## config.mk

```make
export PLATFORM = asap7
export DESIGN_NAME = rr_arb_mux
export DESIGN_NICKNAME = d
export VERILOG_FILES = /design/src/rtl/rr_arb_mux.sv
export SDC_FILE = /design/constraint.sdc
export NUM_CORES = 1
export LEC_CHECK = 0
export ABC_AREA = 1
export BUFFER_PORTS_ARGS = -buffer_cell BUFx2_ASAP7_75t_R
export CAP_MARGIN = 5
export CORE_MARGIN = 1
export CORE_UTILIZATION = 56
export CORNER = TC
export DETAILED_ROUTE_END_ITERATION = 8
export MAX_ROUTING_LAYER = M5
export PLACE_DENSITY_LB_ADDON = 0.08
export SETUP_SLACK_MARGIN = 2.0
export SYNTH_ARGS = -nofsm -noshare
export SYNTH_HDL_FRONTEND = slang
export SYNTH_SLANG_ARGS = --single-unit
```

## constraint.sdc

```tcl
# times in ps, capacitances in fF
create_clock -name clk -period 680 [get_ports clk]
set_input_delay 34 -clock clk [delete_from_list [all_inputs] [get_ports clk]]
set_output_delay 34 -clock clk [all_outputs]
set_load 1 [all_outputs]
```

## src/rtl/rr_arb_mux.sv

```systemverilog
// rr_arb_mux -- N-channel round-robin arbiter feeding a single registered
// output slot (valid/ready on both sides).
//
// Build option: define RR_ARB_MUX_FIXED_PRIO_EN to replace round-robin with
// fixed lowest-index-first priority in auto mode. Manual mode is the same in
// both builds.
//
// Ports
//   clk           clock, all state on rising edge
//   rst           synchronous active-high reset
//   in_data       N*WIDTH payloads, channel i at [i*WIDTH +: WIDTH]
//   in_valid      per-channel offer valid
//   in_ready      per-channel accept (one-hot or zero)
//   sel_force_en  1 = manual mode (arbitration disabled)
//   sel_force     channel index used in manual mode
//   out_data      registered payload
//   out_valid     output slot holds a word
//   out_ready     downstream accept
//   out_sel       channel index of the payload in out_data

// Per-channel accept: a channel is accepted only when it holds the grant
// and the output slot can take a word this cycle.
module rr_arb_mux_lane #(
    parameter int IDX  = 0,
    parameter int SELW = 1
) (
    input  logic            can_load,
    input  logic            gnt_vld,
    input  logic [SELW-1:0] gnt_idx,
    output logic            ready
);
    assign ready = can_load && gnt_vld && (gnt_idx == SELW'(IDX));
endmodule

module rr_arb_mux #(
    parameter int  WIDTH = 4,
    parameter int  N     = 4,
    localparam int SELW  = (N > 1) ? $clog2(N) : 1
) (
    input  logic                 clk,
    input  logic                 rst,
    input  logic [N*WIDTH-1:0]   in_data,
    input  logic [N-1:0]         in_valid,
    output logic [N-1:0]         in_ready,
    input  logic                 sel_force_en,
    input  logic [SELW-1:0]      sel_force,
    output logic [WIDTH-1:0]     out_data,
    output logic                 out_valid,
    input  logic                 out_ready,
    output logic [SELW-1:0]      out_sel
);
    typedef enum logic {EMPTY = 1'b0, FULL = 1'b1} state_t;

    state_t                   state_q, state_d;
    logic [N-1:0][WIDTH-1:0]  ch_data;
    logic                     gnt_vld;
    logic [SELW-1:0]          gnt_idx;
    logic                     can_load;
    logic                     load;

`ifndef RR_ARB_MUX_FIXED_PRIO_EN
    // Index of the most recent auto-mode winner; search starts one above it.
    logic [SELW-1:0]          last_q;
    int                       idx;
`endif

    assign ch_data   = in_data;
    assign out_valid = (state_q == FULL);

    // Slot is free, or the current word leaves this cycle. Gating with rst
    // keeps every in_ready low while reset is held.
    assign can_load  = !rst && ((state_q == EMPTY) || (out_valid && out_ready));
    assign load      = can_load && gnt_vld;

    // Grant selection. Loops run high-to-low so the highest-priority hit is
    // the last assignment and wins.
    always_comb begin
        gnt_vld = 1'b0;
        gnt_idx = '0;
`ifndef RR_ARB_MUX_FIXED_PRIO_EN
        idx     = 0;
`endif
        if (sel_force_en) begin
            // Out-of-range sel_force matches no channel, so no grant.
            for (int i = 0; i < N; i++) begin
                if (sel_force == SELW'(i) && in_valid[i]) begin
                    gnt_vld = 1'b1;
                    gnt_idx = SELW'(i);
                end
            end
        end else begin
`ifdef RR_ARB_MUX_FIXED_PRIO_EN
            for (int i = N - 1; i >= 0; i--) begin
                if (in_valid[i]) begin
                    gnt_vld = 1'b1;
                    gnt_idx = SELW'(i);
                end
            end
`else
            // Offset k=1 (last+1) is highest priority, k=N (last itself) lowest.
            for (int k = N; k >= 1; k--) begin
                idx = (int'(last_q) + k) % N;
                if (in_valid[idx]) begin
                    gnt_vld = 1'b1;
                    gnt_idx = SELW'(idx);
                end
            end
`endif
        end
    end

    genvar g;
    generate
        for (g = 0; g < N; g++) begin : g_lane
            rr_arb_mux_lane #(
                .IDX  (g),
                .SELW (SELW)
            ) u_lane (
                .can_load (can_load),
                .gnt_vld  (gnt_vld),
                .gnt_idx  (gnt_idx),
                .ready    (in_ready[g])
            );
        end
    endgenerate

    // Output slot FSM: a load always leaves it FULL (covers drain+load with
    // no bubble); a drain without a load empties it.
    always_comb begin
        state_d = state_q;
        case (state_q)
            EMPTY:   if (load) state_d = FULL;
            FULL:    if (out_ready && !load) state_d = EMPTY;
            default: state_d = EMPTY;
        endcase
    end

    always_ff @(posedge clk) begin
        if (rst) state_q <= EMPTY;
        else     state_q <= state_d;
    end

    // Payload register holds its value across a drain; only a load or reset
    // changes it.
    always_ff @(posedge clk) begin
        if (rst) begin
            out_data <= '0;
            out_sel  <= '0;
`ifndef RR_ARB_MUX_FIXED_PRIO_EN
            last_q   <= SELW'(N - 1);
`endif
        end else if (load) begin
            out_data <= ch_data[gnt_idx];
            out_sel  <= gnt_idx;
`ifndef RR_ARB_MUX_FIXED_PRIO_EN
            if (!sel_force_en) last_q <= gnt_idx;
`endif
        end
    end
endmodule

```

==> out/metrics.cfg, run 1 <==
[status]
status = completed

[flow_run]
cap_violations = 0

[worst_setup_path]
cp_num_buf_inv = 3
critPathKind = reg2out
cp-end-kind = output pin
critPathMaxFanout = 19
cp_top_family = compound AO/OA/AOI/OAI gates
cp-start-kind = register
max_stage_delay_ps = 97
required_ps = 646
path_cells = INVx1 -> NAND2x1 -> AOI21x1 -> NOR2x1 -> OAI21x1 -> NAND2x1 -> OAI21x1 -> OAI21x1 -> INVx1 -> AND2x2 -> BUFx2
cpMostUsedCell = OAI21x1
cp_slowest_cell = DFFHQNx1
crit_arrival_ps = 459

[route]
drc = 0
drt-vias-per-instance = 5.62
dr.first_iter.drc_count = 22
finalWirelength_um = 289
ant_nets = 0
num_vias = 1197
dr.pass1.iters = 2
routedWlPerCell_um = 1.36

[synthesis]
ys_ff_latch = 9
synth.avg_cell_area_um2 = 0.102
ys_warn_count = 1
synth_comb_area_leader = simple AND/OR/NAND/NOR gates
seq_area_frac_synth_pct = 17.8
syn_area_um2 = 14.8
yosys.area_share.simple_pct = 33.0
synth_top_area_share_pct = 19.8
synth_ff_type = DFFHQNx1
yosys.area_share.adder_pct = 0
netlist_instances = 144
synth_top_area_cell = OAI21x1
yosys-top-cells-count = INVx1 (28), OAI21x1 (25), NOR2x1 (19)
async_flop_share_pct = 0
synthXorXnorAreaFrac_pct = 2.17
synth_nets = 170
synth.area.top_cells = OAI21x1 (20%), DFFHQNx1 (18%), NOR2x1 (11%)
ys_types = 23
synth.most_common_cell = INVx1
synth_compound_area_share_pct = 33.0

[pwr]
powerDensity_nw_per_um2 = 3610
leakage_nw = 13.6
irDropWorstVdd_uv = 1810

[sta]
finalSetupViolCount = 0
hold_violations = 0
min_period_ps = 493
worst-slew-pin-transition_ps = 147
fin_crit_sh_pct = 72.5
finalSetupTns_ps = 0
rsz0062_at_grt = false
slew_violations = 0
fmax_mhz = 2030
fin_ws_ps = 187
slew_headroom_pct = 54.2
skew_ps = 2.12

[placed_design]
hpwl_um = 262
gp_congestion = 0.519
place_inst = 209
dp_slack_ps = 233
port_buffers = 36

[clocking]
ctsResizeCount = 0
clock_latency_ps = 39
cts-htree-levels = 1
tritoncts = built
cts_setup_buffers = 0
clkSlewWorstSetupHoldPaths_ps = 19
cts_sinks = 9
clock-root-buffer = BUFx2
ctsHoldBuffers = 0
cts_buffer_depth = 2
cts_buffers = 3

[die]
die_w_um = 7.13
rows = 18
dieArea_um2 = 50.9
die_h_um = 7.13
start_util_pct = 59.8
core_um2 = 24.7
ios = 37

[global_routing]
grt_overflow = 0
grtUsageTotal_pct = 9.86
first_global_vias = 1258
grt_max_degree = 20
grt_pass1_wl_um = 499

[hold_path]
worstHoldPathType = in2reg

[layout]
final-seq-area_um2 = 2.62
layout.nets = 204
area_delta_synth_final_pct = 21.5
multi_input_area_um2 = 10.1
drive_gt1_share_pct = 32.8
final_cells = 213
finish.utilization_pct = 72.7
nFillCells = 166
antenna_cells = 0

[per-stage QoR]
stage | cell area [um^2] | power [mW] | hold slack [ps]
after floorplan | 14.8 | 0.0476 | 29.7
after global placement | 17.6 | 0.0530 | 56.5
after detailed placement | 17.6 | 0.0537 | 57.4
after CTS | 17.9 | 0.0649 | 12.7
after global routing | 17.9 | 0.0670 | 12.4
final | 17.9 | 0.0647 | 11.9
[final cells by class]
| class | count | share of cell area, % |
|---|---|---|
| clock buffer | 4 | 1.63 |
| inverter | 29 | 7.15 |
| sequential | 9 | 14.6 |
| timing repair buffer | 36 | 14.6 |
| multi-input combinational | 99 | 56.1 |
| tap | 36 | 5.85 |
[registers in the layout (all words and copies together) (netlist names)]
signal / count
out_valid: 1
last_q: 2
out_sel: 2
out_data: 4
[worst paths after layout]
path         startpoint           to  slack (ps)  cells after the start
max           last_q[0]  in_ready[3]         187                     11
min                 rst   out_sel[1]          12                      2
max reg2reg   last_q[0]  out_data[2]         261                     11
min reg2reg  out_sel[1]   out_sel[1]          60                      1
[kinds of logic after synthesis]
family                 Yosys count
AND/OR/NAND/NOR                 54
XOR/XNOR                         2
flip-flops                       9
AO/OA/AOI/OAI                   43
buffers and inverters           36
[report_power, final]
| part | internal, mW | total (mW) | switching (mW) |
|---|---|---|---|
| combinational | 0.0137 | 0.0328 | 0.0191 |
| sequential | 0.0187 | 0.0202 | 0.00144 |
| clock | 0.00595 | 0.0117 | 0.00578 |
| total | 0.0384 | 0.0647 | 0.0264 |
[placed cells by master, fill, tap and decap left out]
cell | synthesis | routed
INVx1 | 28 | 28
OAI21x1 | 25 | 25
AOI211x1 | 1 | 1
BUFx2 | 4 | 40
XNOR2x2 | 1 | 1
AO21x1 | 7 | 7
DFFHQNx1 | 9 | 9
AOI22x1 | 1 | 1
NAND3x1 | 1 | 1
AND2x2 | 12 | 12
AND3x1 | 6 | 6
INVx2 | 1 | 1
XOR2x2 | 1 | 1
NAND2x2 | 1 | 1
OA21x2 | 2 | 2
OR4x1 | 1 | 1
AOI21x1 | 7 | 7
NAND2x1 | 10 | 10
NOR2x1 | 19 | 19
OR3x1 | 4 | 4
[per-layer routing]
metal | vias up | share of wire [%] | GRT usage, % | wire (um)
M5 | 0 | 5.9 | 2.87 | 17
M7 | - | 0 | - | 0
M4 | 21 | 6.6 | 2.48 | 19
M3 | 66 | 49 | 16.2 | 142
M6 | 0 | 0 | - | 0
M2 | 591 | 38 | 15.2 | 109
M1 | 519 | - | - | -
(Power assumes the default switching activity.)
==> inputs of run 2 (changes only) <==
--- a/config.mk
+++ b/config.mk
@@ -5,11 +5,11 @@
 export SDC_FILE = /design/constraint.sdc
 export NUM_CORES = 1
 export LEC_CHECK = 0
-export ABC_AREA = 1
+export ABC_AREA = 0
 export BUFFER_PORTS_ARGS = -buffer_cell BUFx2_ASAP7_75t_R
 export CAP_MARGIN = 5
 export CORE_MARGIN = 1
-export CORE_UTILIZATION = 56
+export CORE_UTILIZATION = 45
 export CORNER = TC
 export DETAILED_ROUTE_END_ITERATION = 8
 export MAX_ROUTING_LAYER = M5
==> constraint.sdc (replaced) <==
# times in ps, capacitances in fF
create_clock -name clk -period 440 [get_ports clk]
set_input_delay 22 -clock clk [delete_from_list [all_inputs] [get_ports clk]]
set_output_delay 22 -clock clk [all_outputs]
set_load 1 [all_outputs]
==> run 2 against run 1 <==
Effect of this change:
- critical path depth fell by 4
- sequential cell count unchanged
- routed wire length down 14%
- sequential power is 57% higher
- power grew 28%
- clock power rose by 51%
- register-to-register slack worse by 130 ps
- critical endpoint is now in_ready[1]
- die area up 4.1%
- sequential share of layout area is 2.2 points higher
- count of clock-buffer cells in the layout unchanged
==> out/metrics.cfg, run 2 <==
[synthesis]
netlist_instances = 113  ; -22%
synth_ff_type = DFFHQNx1
seq_area_frac_synth_pct = 20.9  ; +3.1 points
synth_nets = 139  ; -18%
async_flop_share_pct = 0  ; unchanged
syn_area_um2 = 12.5  ; -15%
synth_top_area_share_pct = 20.9  ; +1.2 points
synth_top_area_cell = DFFHQNx1
ys_warn_count = 1  ; unchanged
ys_types = 27  ; +17%
yosys-top-cells-count = INVx1 (14), AND2x2 (10), AO21x1 (10), OA21x2 (10)
synth.area.top_cells = DFFHQNx1 (21%), OA21x2 (8.1%), OAI21x1 (7.4%)
synth.avg_cell_area_um2 = 0.111  ; +8.3%
synth.most_common_cell = INVx1
ys_ff_latch = 9  ; unchanged

[hold_path]
worstHoldPathType = in2reg
hp-start = out_ready

[worst_setup_path]
cp-end-kind = output pin
r2r_end = out_data[1]
regToRegSetupSlack_ps = 135  ; -126 ps
critPathMaxFanout = 7  ; -12
worstRegToRegCells = 6  ; -5
critPathKind = reg2out
max_stage_delay_ps = 73  ; -24 ps
reg2reg_from = last_q[1]
startpoint = last_q[0]
crit_arrival_ps = 319  ; -140 ps
required_ps = 418  ; -228 ps
path_cells = AND2x2 -> OR3x1 -> OA211x2 -> AOI21x1 -> NAND3x1 -> NOR2x1 -> BUFx2
cp-start-kind = register
cp_slowest_cell = DFFHQNx1
endpoint = in_ready[1]

[die]
die_w_um = 7.28  ; +2.0%
core_um2 = 26.9  ; +8.9%
dieArea_um2 = 53.0  ; +4.1%
start_util_pct = 46.7  ; -13 points
ios = 37  ; unchanged
die_h_um = 7.28  ; +2.0%
rows = 19  ; +1

[global_routing]
grt_max_degree = 17  ; -15%
first_global_vias = 1091  ; -13%
grt_pass1_wl_um = 453  ; -9.2%
grt_overflow = 0  ; unchanged
grtUsageTotal_pct = 8.51  ; -1.4 points

[clocking]
cts_buffer_depth = 2  ; unchanged
ctsHoldBuffers = 0  ; unchanged
cts-htree-levels = 1  ; unchanged
clkSlewWorstSetupHoldPaths_ps = 18  ; about the same
clock_latency_ps = 38  ; about the same
ctsResizeCount = 0  ; unchanged
cts_sinks = 9  ; unchanged
cts_buffers = 3  ; unchanged
tritoncts = built
cts_setup_buffers = 0  ; unchanged
clock-root-buffer = BUFx2

[placed_design]
port_buffers = 36  ; unchanged
dp_slack_ps = 131  ; -102 ps
gp_congestion = 0.515  ; -0.75%
hpwl_um = 214  ; -18%

[pwr]
powerDensity_nw_per_um2 = 5310  ; +47%
leakage_nw = 12.6  ; -6.9%
irDropWorstVdd_uv = 2630  ; +45%

[sta]
slew_headroom_pct = 53.5  ; -0.68 points
rsz0062_at_grt = false
fmax_mhz = 2940
fin_crit_sh_pct = 77.4
finalSetupTns_ps = 0  ; unchanged
finalSetupViolCount = 0  ; unchanged
worst-slew-pin-transition_ps = 149  ; +2.19 ps
fin_ws_ps = 99.5  ; -87.6 ps
min_period_ps = 341
skew_ps = 1.63  ; -0.489 ps
slew_violations = 0  ; unchanged
hold_violations = 0  ; unchanged

[layout]
regMostFlops = out_data
antenna_cells = 0  ; unchanged
largestRegisters = out_data x4, last_q x2, out_sel x2
largest_reg_flops = 4  ; unchanged
nFillCells = 176  ; +6.0%
final_cell_mix = BUFx2 (40), INVx1 (14), AND2x2 (10), AO21x1 (10), OA21x2 (10)
layout_commonest_cell = BUFx2
drive_gt1_share_pct = 47.9  ; +15 points
area_delta_synth_final_pct = 24.4
layout.nets = 171  ; -16%

[route]
finalWirelength_um = 249  ; -14%
drt-vias-per-instance = 5.92  ; +5.4%
num_vias = 1078  ; -9.9%
routedWlPerCell_um = 1.37  ; +0.83%
dr.pass1.iters = 3  ; +1
drc = 0  ; unchanged
ant_nets = 0  ; unchanged
dr.first_iter.drc_count = 33  ; +50%

[flow_run]
cap_violations = 0  ; unchanged

[status]
status = completed

## run 2: cell count changes in the layout (fill, tap and decap cells not counted), moves of 3 or more
cell / delta
AO21x1: +3
OA21x2: +8
OA211x2: +5
AOI21x1: -6
NOR2x1: -13
NAND2x1: -8
OR4x1: +5
OAI21x1: -17
AND3x1: +3
INVx1: -14
## run 2: logic make-up (layout without fill, tap and decap cells)
group	count (synthesis)	after routing	synth area share, %
buf+inv	24	55	13.4
compound gates	40	40	35.2
simple gates	40	40	30.5
flops	9	9	20.9
## run 2: worst min path at each step
stage	endpoint	cells past startpoint
global placement	out_valid	3
CTS	out_valid	3
floorplan	out_valid	2
detailed placement	out_valid	3
finish	out_valid	3
global route	out_valid	3
## run 2: layout make-up
type                    count  area (um^2)  share of cell area (%)
flip-flops and latches      9         2.62                    16.8
repair buffers             36         2.62                    16.8
clock buffers               4        0.292                    1.87
well taps                  38         1.11                    7.10
inverters                  15        0.714                    4.58
multi-input cells          80         8.24                    52.8
## run 2: metal layers
metal,vias to the layer above,wire length [um],track usage [%]
M1,458,-,-
M2,542,108,14.8
M3,58,105,11.8
M4,20,18,1.95
M5,0,17,3.57
M6,0,0,-
M7,-,0,-
## run 2: stage by stage
step / cell area, um^2 / hold WS, ps / total power, mW / utilization [%] / instances
4_1_cts: 15.6 / 18.5 / 0.0832 / 58.1 / 182
6_report: 15.6 / 18.5 / 0.0828 / 58.1 / 182
2_1_floorplan: 12.5 / 43.9 / 0.0580 / - / 113
5_1_grt: 15.6 / 19.2 / 0.0860 / 58.1 / 182
3_3_place_gp: 15.3 / 61.9 / 0.0660 / 57.0 / 178
3_5_place_dp: 15.3 / 62.1 / 0.0661 / 57.0 / 178
## run 2: critical path: cells and delay by family, from the launching register on
| kind | cells | cell delay (ps) |
|---|---|---|
| and+or+nand+nor | 4 | 112 |
| DFF | 1 | 73 |
| AOI/OAI and AO/OA | 2 | 72 |
| buffers and inverters | 1 | 21 |
## run 2: where the power goes
group,total [mW],switching (mW),internal (mW)
registers,0.0317,0.00290,0.0288
logic,0.0335,0.0157,0.0177
clock network,0.0177,0.00847,0.00918
==> inputs of run 3 (changes only) <==
==> constraint.sdc (replaced) <==
# times in ps, capacitances in fF
create_clock -name clk -period 294 [get_ports clk]
set_input_delay 14.7 -clock clk [delete_from_list [all_inputs] [get_ports clk]]
set_output_delay 14.7 -clock clk [all_outputs]
set_load 1 [all_outputs]
==> run 3 against run 2 <==
Effect of this change:
- count of clock-buffer cells in the layout unchanged
- highest routed layer unchanged
- the flow now finishes with violations (setup timing)
- largest power group unchanged
- die area unchanged
- register-to-register slack got worse by 130 ps
- sequential cell count unchanged
- setup slack got worse by 110 ps
- via count increased by 6.1%
==> out/metrics.cfg, run 3 (same netlist as run 2, synthesis figures left out) <==
[status]
status = finished with violations
violations = setup timing

[placed_design]
place_inst = 183  ; +2.8%
gp_congestion = 0.555  ; +7.7%
port_buffers = 36  ; unchanged
postPlaceCellArea_um2 = 15.7  ; +2.9%
hpwl_um = 226  ; +5.6%

[hold_path]
min_to = out_valid
hold_depth = 3  ; unchanged
worstHoldPathType = in2reg
hp-start = out_ready

[worst_setup_path]
cp-start-kind = register
r2r_end = out_data[2]
crit_arrival_ps = 292  ; -26 ps
cp-end-kind = output pin
regToRegSetupSlack_ps = 1  ; -134 ps
critPathMaxFanout = 6  ; -1
reg2reg_from = last_q[1]
startpoint = last_q[1]
worstRegToRegCells = 8  ; +2
required_ps = 279  ; -139 ps
critPathKind = reg2out

[layout]
layout.nets = 180  ; +5.3%
largestRegisters = out_data x4, last_q x2, out_sel x2
stdcell_area_um2 = 16.7  ; +7.3%
area_delta_synth_final_pct = 33.5
final_cell_mix = BUFx2 (36), INVx1 (13), BUFx3 (12), AO21x1 (10), OA21x2 (10)
drive_gt1_share_pct = 53.6  ; +5.7 points
final_cells = 191  ; +4.9%
antenna_cells = 0  ; unchanged
layout_commonest_cell = BUFx2
regMostFlops = out_data
largest_reg_flops = 4  ; unchanged

[pwr]
powerDensity_nw_per_um2 = 7770  ; +46%
switching_share_pct = 32.5  ; -0.23 points
sequentialPowerShare_pct = 36.1  ; -2.2 points
comb_power_share_pct = 43.9  ; +3.5 points
clkPwrFrac_pct = 20.0  ; -1.3 points
p_int_mw = 0.0877  ; +58%
leakage_nw = 14.6  ; +16%
irDropWorstVdd_uv = 3260  ; +24%
net-switching-power_mw = 0.0423  ; +56%

[die]
dieArea_um2 = 53.0  ; unchanged
start_util_pct = 46.7  ; unchanged
core_um2 = 26.9  ; unchanged
die_h_um = 7.28  ; unchanged
ios = 37  ; unchanged
die_w_um = 7.28  ; unchanged
rows = 19  ; unchanged

[clocking]
cts_sinks = 9  ; unchanged
cts_buffer_depth = 2  ; unchanged
ctsHoldBuffers = 0  ; unchanged
clkSlewWorstSetupHoldPaths_ps = 18  ; about the same
tritoncts = built
cts-htree-levels = 1  ; unchanged
cts_buffers = 3  ; unchanged
clock_latency_ps = 38  ; about the same
clock-root-buffer = BUFx2

[flow_run]
cap_violations = 0  ; unchanged

[route]
num_vias = 1144  ; +6.1%
finalWirelength_um = 277  ; +11%
dr.first_iter.drc_count = 29  ; -12%
drt-vias-per-instance = 5.99  ; +1.1%
routedWlPerCell_um = 1.45  ; +6.0%
dr.pass1.iters = 2  ; -1
ant_nets = 0  ; unchanged
drc = 0  ; unchanged

[sta]
skew_ps = 2.23  ; +0.599 ps
hold_violations = 0  ; unchanged
worst-slew-pin-transition_ps = 69.7  ; -79.2 ps
fin_ws_ps = -13.0  ; -112 ps
rsz0062_at_grt = true
hold_slack_ps = 11.1  ; -7.43 ps
slew_headroom_pct = 78.2  ; +25 points
finalSetupViolCount = 4  ; +4
slew_violations = 0  ; unchanged
min_period_ps = 307
fin_crit_sh_pct = 104
fmax_mhz = 3260

[global_routing]
grt_pass1_wl_um = 475  ; +4.9%
grt_overflow = 0  ; unchanged
grt_max_degree = 11  ; -6
first_global_vias = 1166  ; +6.9%
grtUsageTotal_pct = 9.06  ; +0.55 points

## run 3: cell types whose count changed in the layout (fill, tap and decap cells not counted)
cell / delta
AND2x2: -1
INVx1: -1
NAND3x1: -1
BUFx6f: +1
INVx2: +1
AO221x2: +1
AND2x4: +1
BUFx2: -4
AO221x1: -1
DFFHQNx1: -1
BUFx3: +12
NAND3x2: +1
DFFHQNx2: +1
## run 3: worst max path at each step
stage	to	depth (start not counted)	slack (ps)
after floorplan	out_data[0]	8	24
after global placement	out_data[0]	6	14
after detailed placement	out_data[1]	7	12
after CTS	in_ready[2]	6	-11
after global routing	in_ready[3]	6	-22
final	in_ready[3]	6	-13
## run 3: critical path: stages (launching register included)
cell and delay [ps]:
DFFHQNx2 76, OR3x1 34, OA211x2 38, AOI21x1 38
NOR2x1 23, AND2x2 25, BUFx3 17
## run 3: per-layer routing
| metal | track usage, % | share of wire (%) | routed length, um | up-vias |
|---|---|---|---|---|
| M4 | 1.06 | 7.2 | 20 | 19 |
| M2 | 14.6 | 39 | 107 | 582 |
| M1 | - | - | - | 475 |
| M6 | - | 0 | 0 | 0 |
| M5 | 3.41 | 5.8 | 16 | 0 |
| M7 | - | 0 | 0 | - |
| M3 | 14.7 | 48 | 132 | 68 |
## run 3: final cells by class
type                            count  area, um^2
Sequential cell                     9        2.64
Fill cell                         171        10.1
Multi-Input combinational cell     80        8.44
Inverter                           15       0.729
Tap cell                           38        1.11
Timing Repair Buffer               45        3.53
Clock buffer                        4       0.292
## run 3: metrics by stage
step | setup WS (ps) | power, mW | utilization (%) | TNS [ps]
5_1_grt | -21.7 | 0.135 | 62.3 | -103
6_report | -13.0 | 0.130 | 62.3 | -39.6
4_1_cts | -11.0 | 0.130 | 62.2 | -35.6
3_5_place_dp | 12.3 | 0.101 | 58.6 | 0
2_1_floorplan | 23.7 | 0.0867 | - | 0
3_3_place_gp | 14.0 | 0.101 | 58.6 | 0
## run 3: what timing repair did
| action | CTS | global route |
|---|---|---|
| setup buffers | 4 | 0 |
| resized for setup | 10 | 1 |
| endpoints found under the setup margin | 4 | 9 |
| pin swaps | 8 | 2 |
## run 3: power by group through the flow
stage	Clock [mW]	Sequential, mW	Combinational (mW)
final	0.0260	0.0469	0.0570
after global routing	0.0278	0.0473	0.0599
after CTS	0.0263	0.0470	0.0571
after detailed placement	0	0.0481	0.0530
after global placement	0	0.0479	0.0526
after floorplan	0	0.0476	0.0391
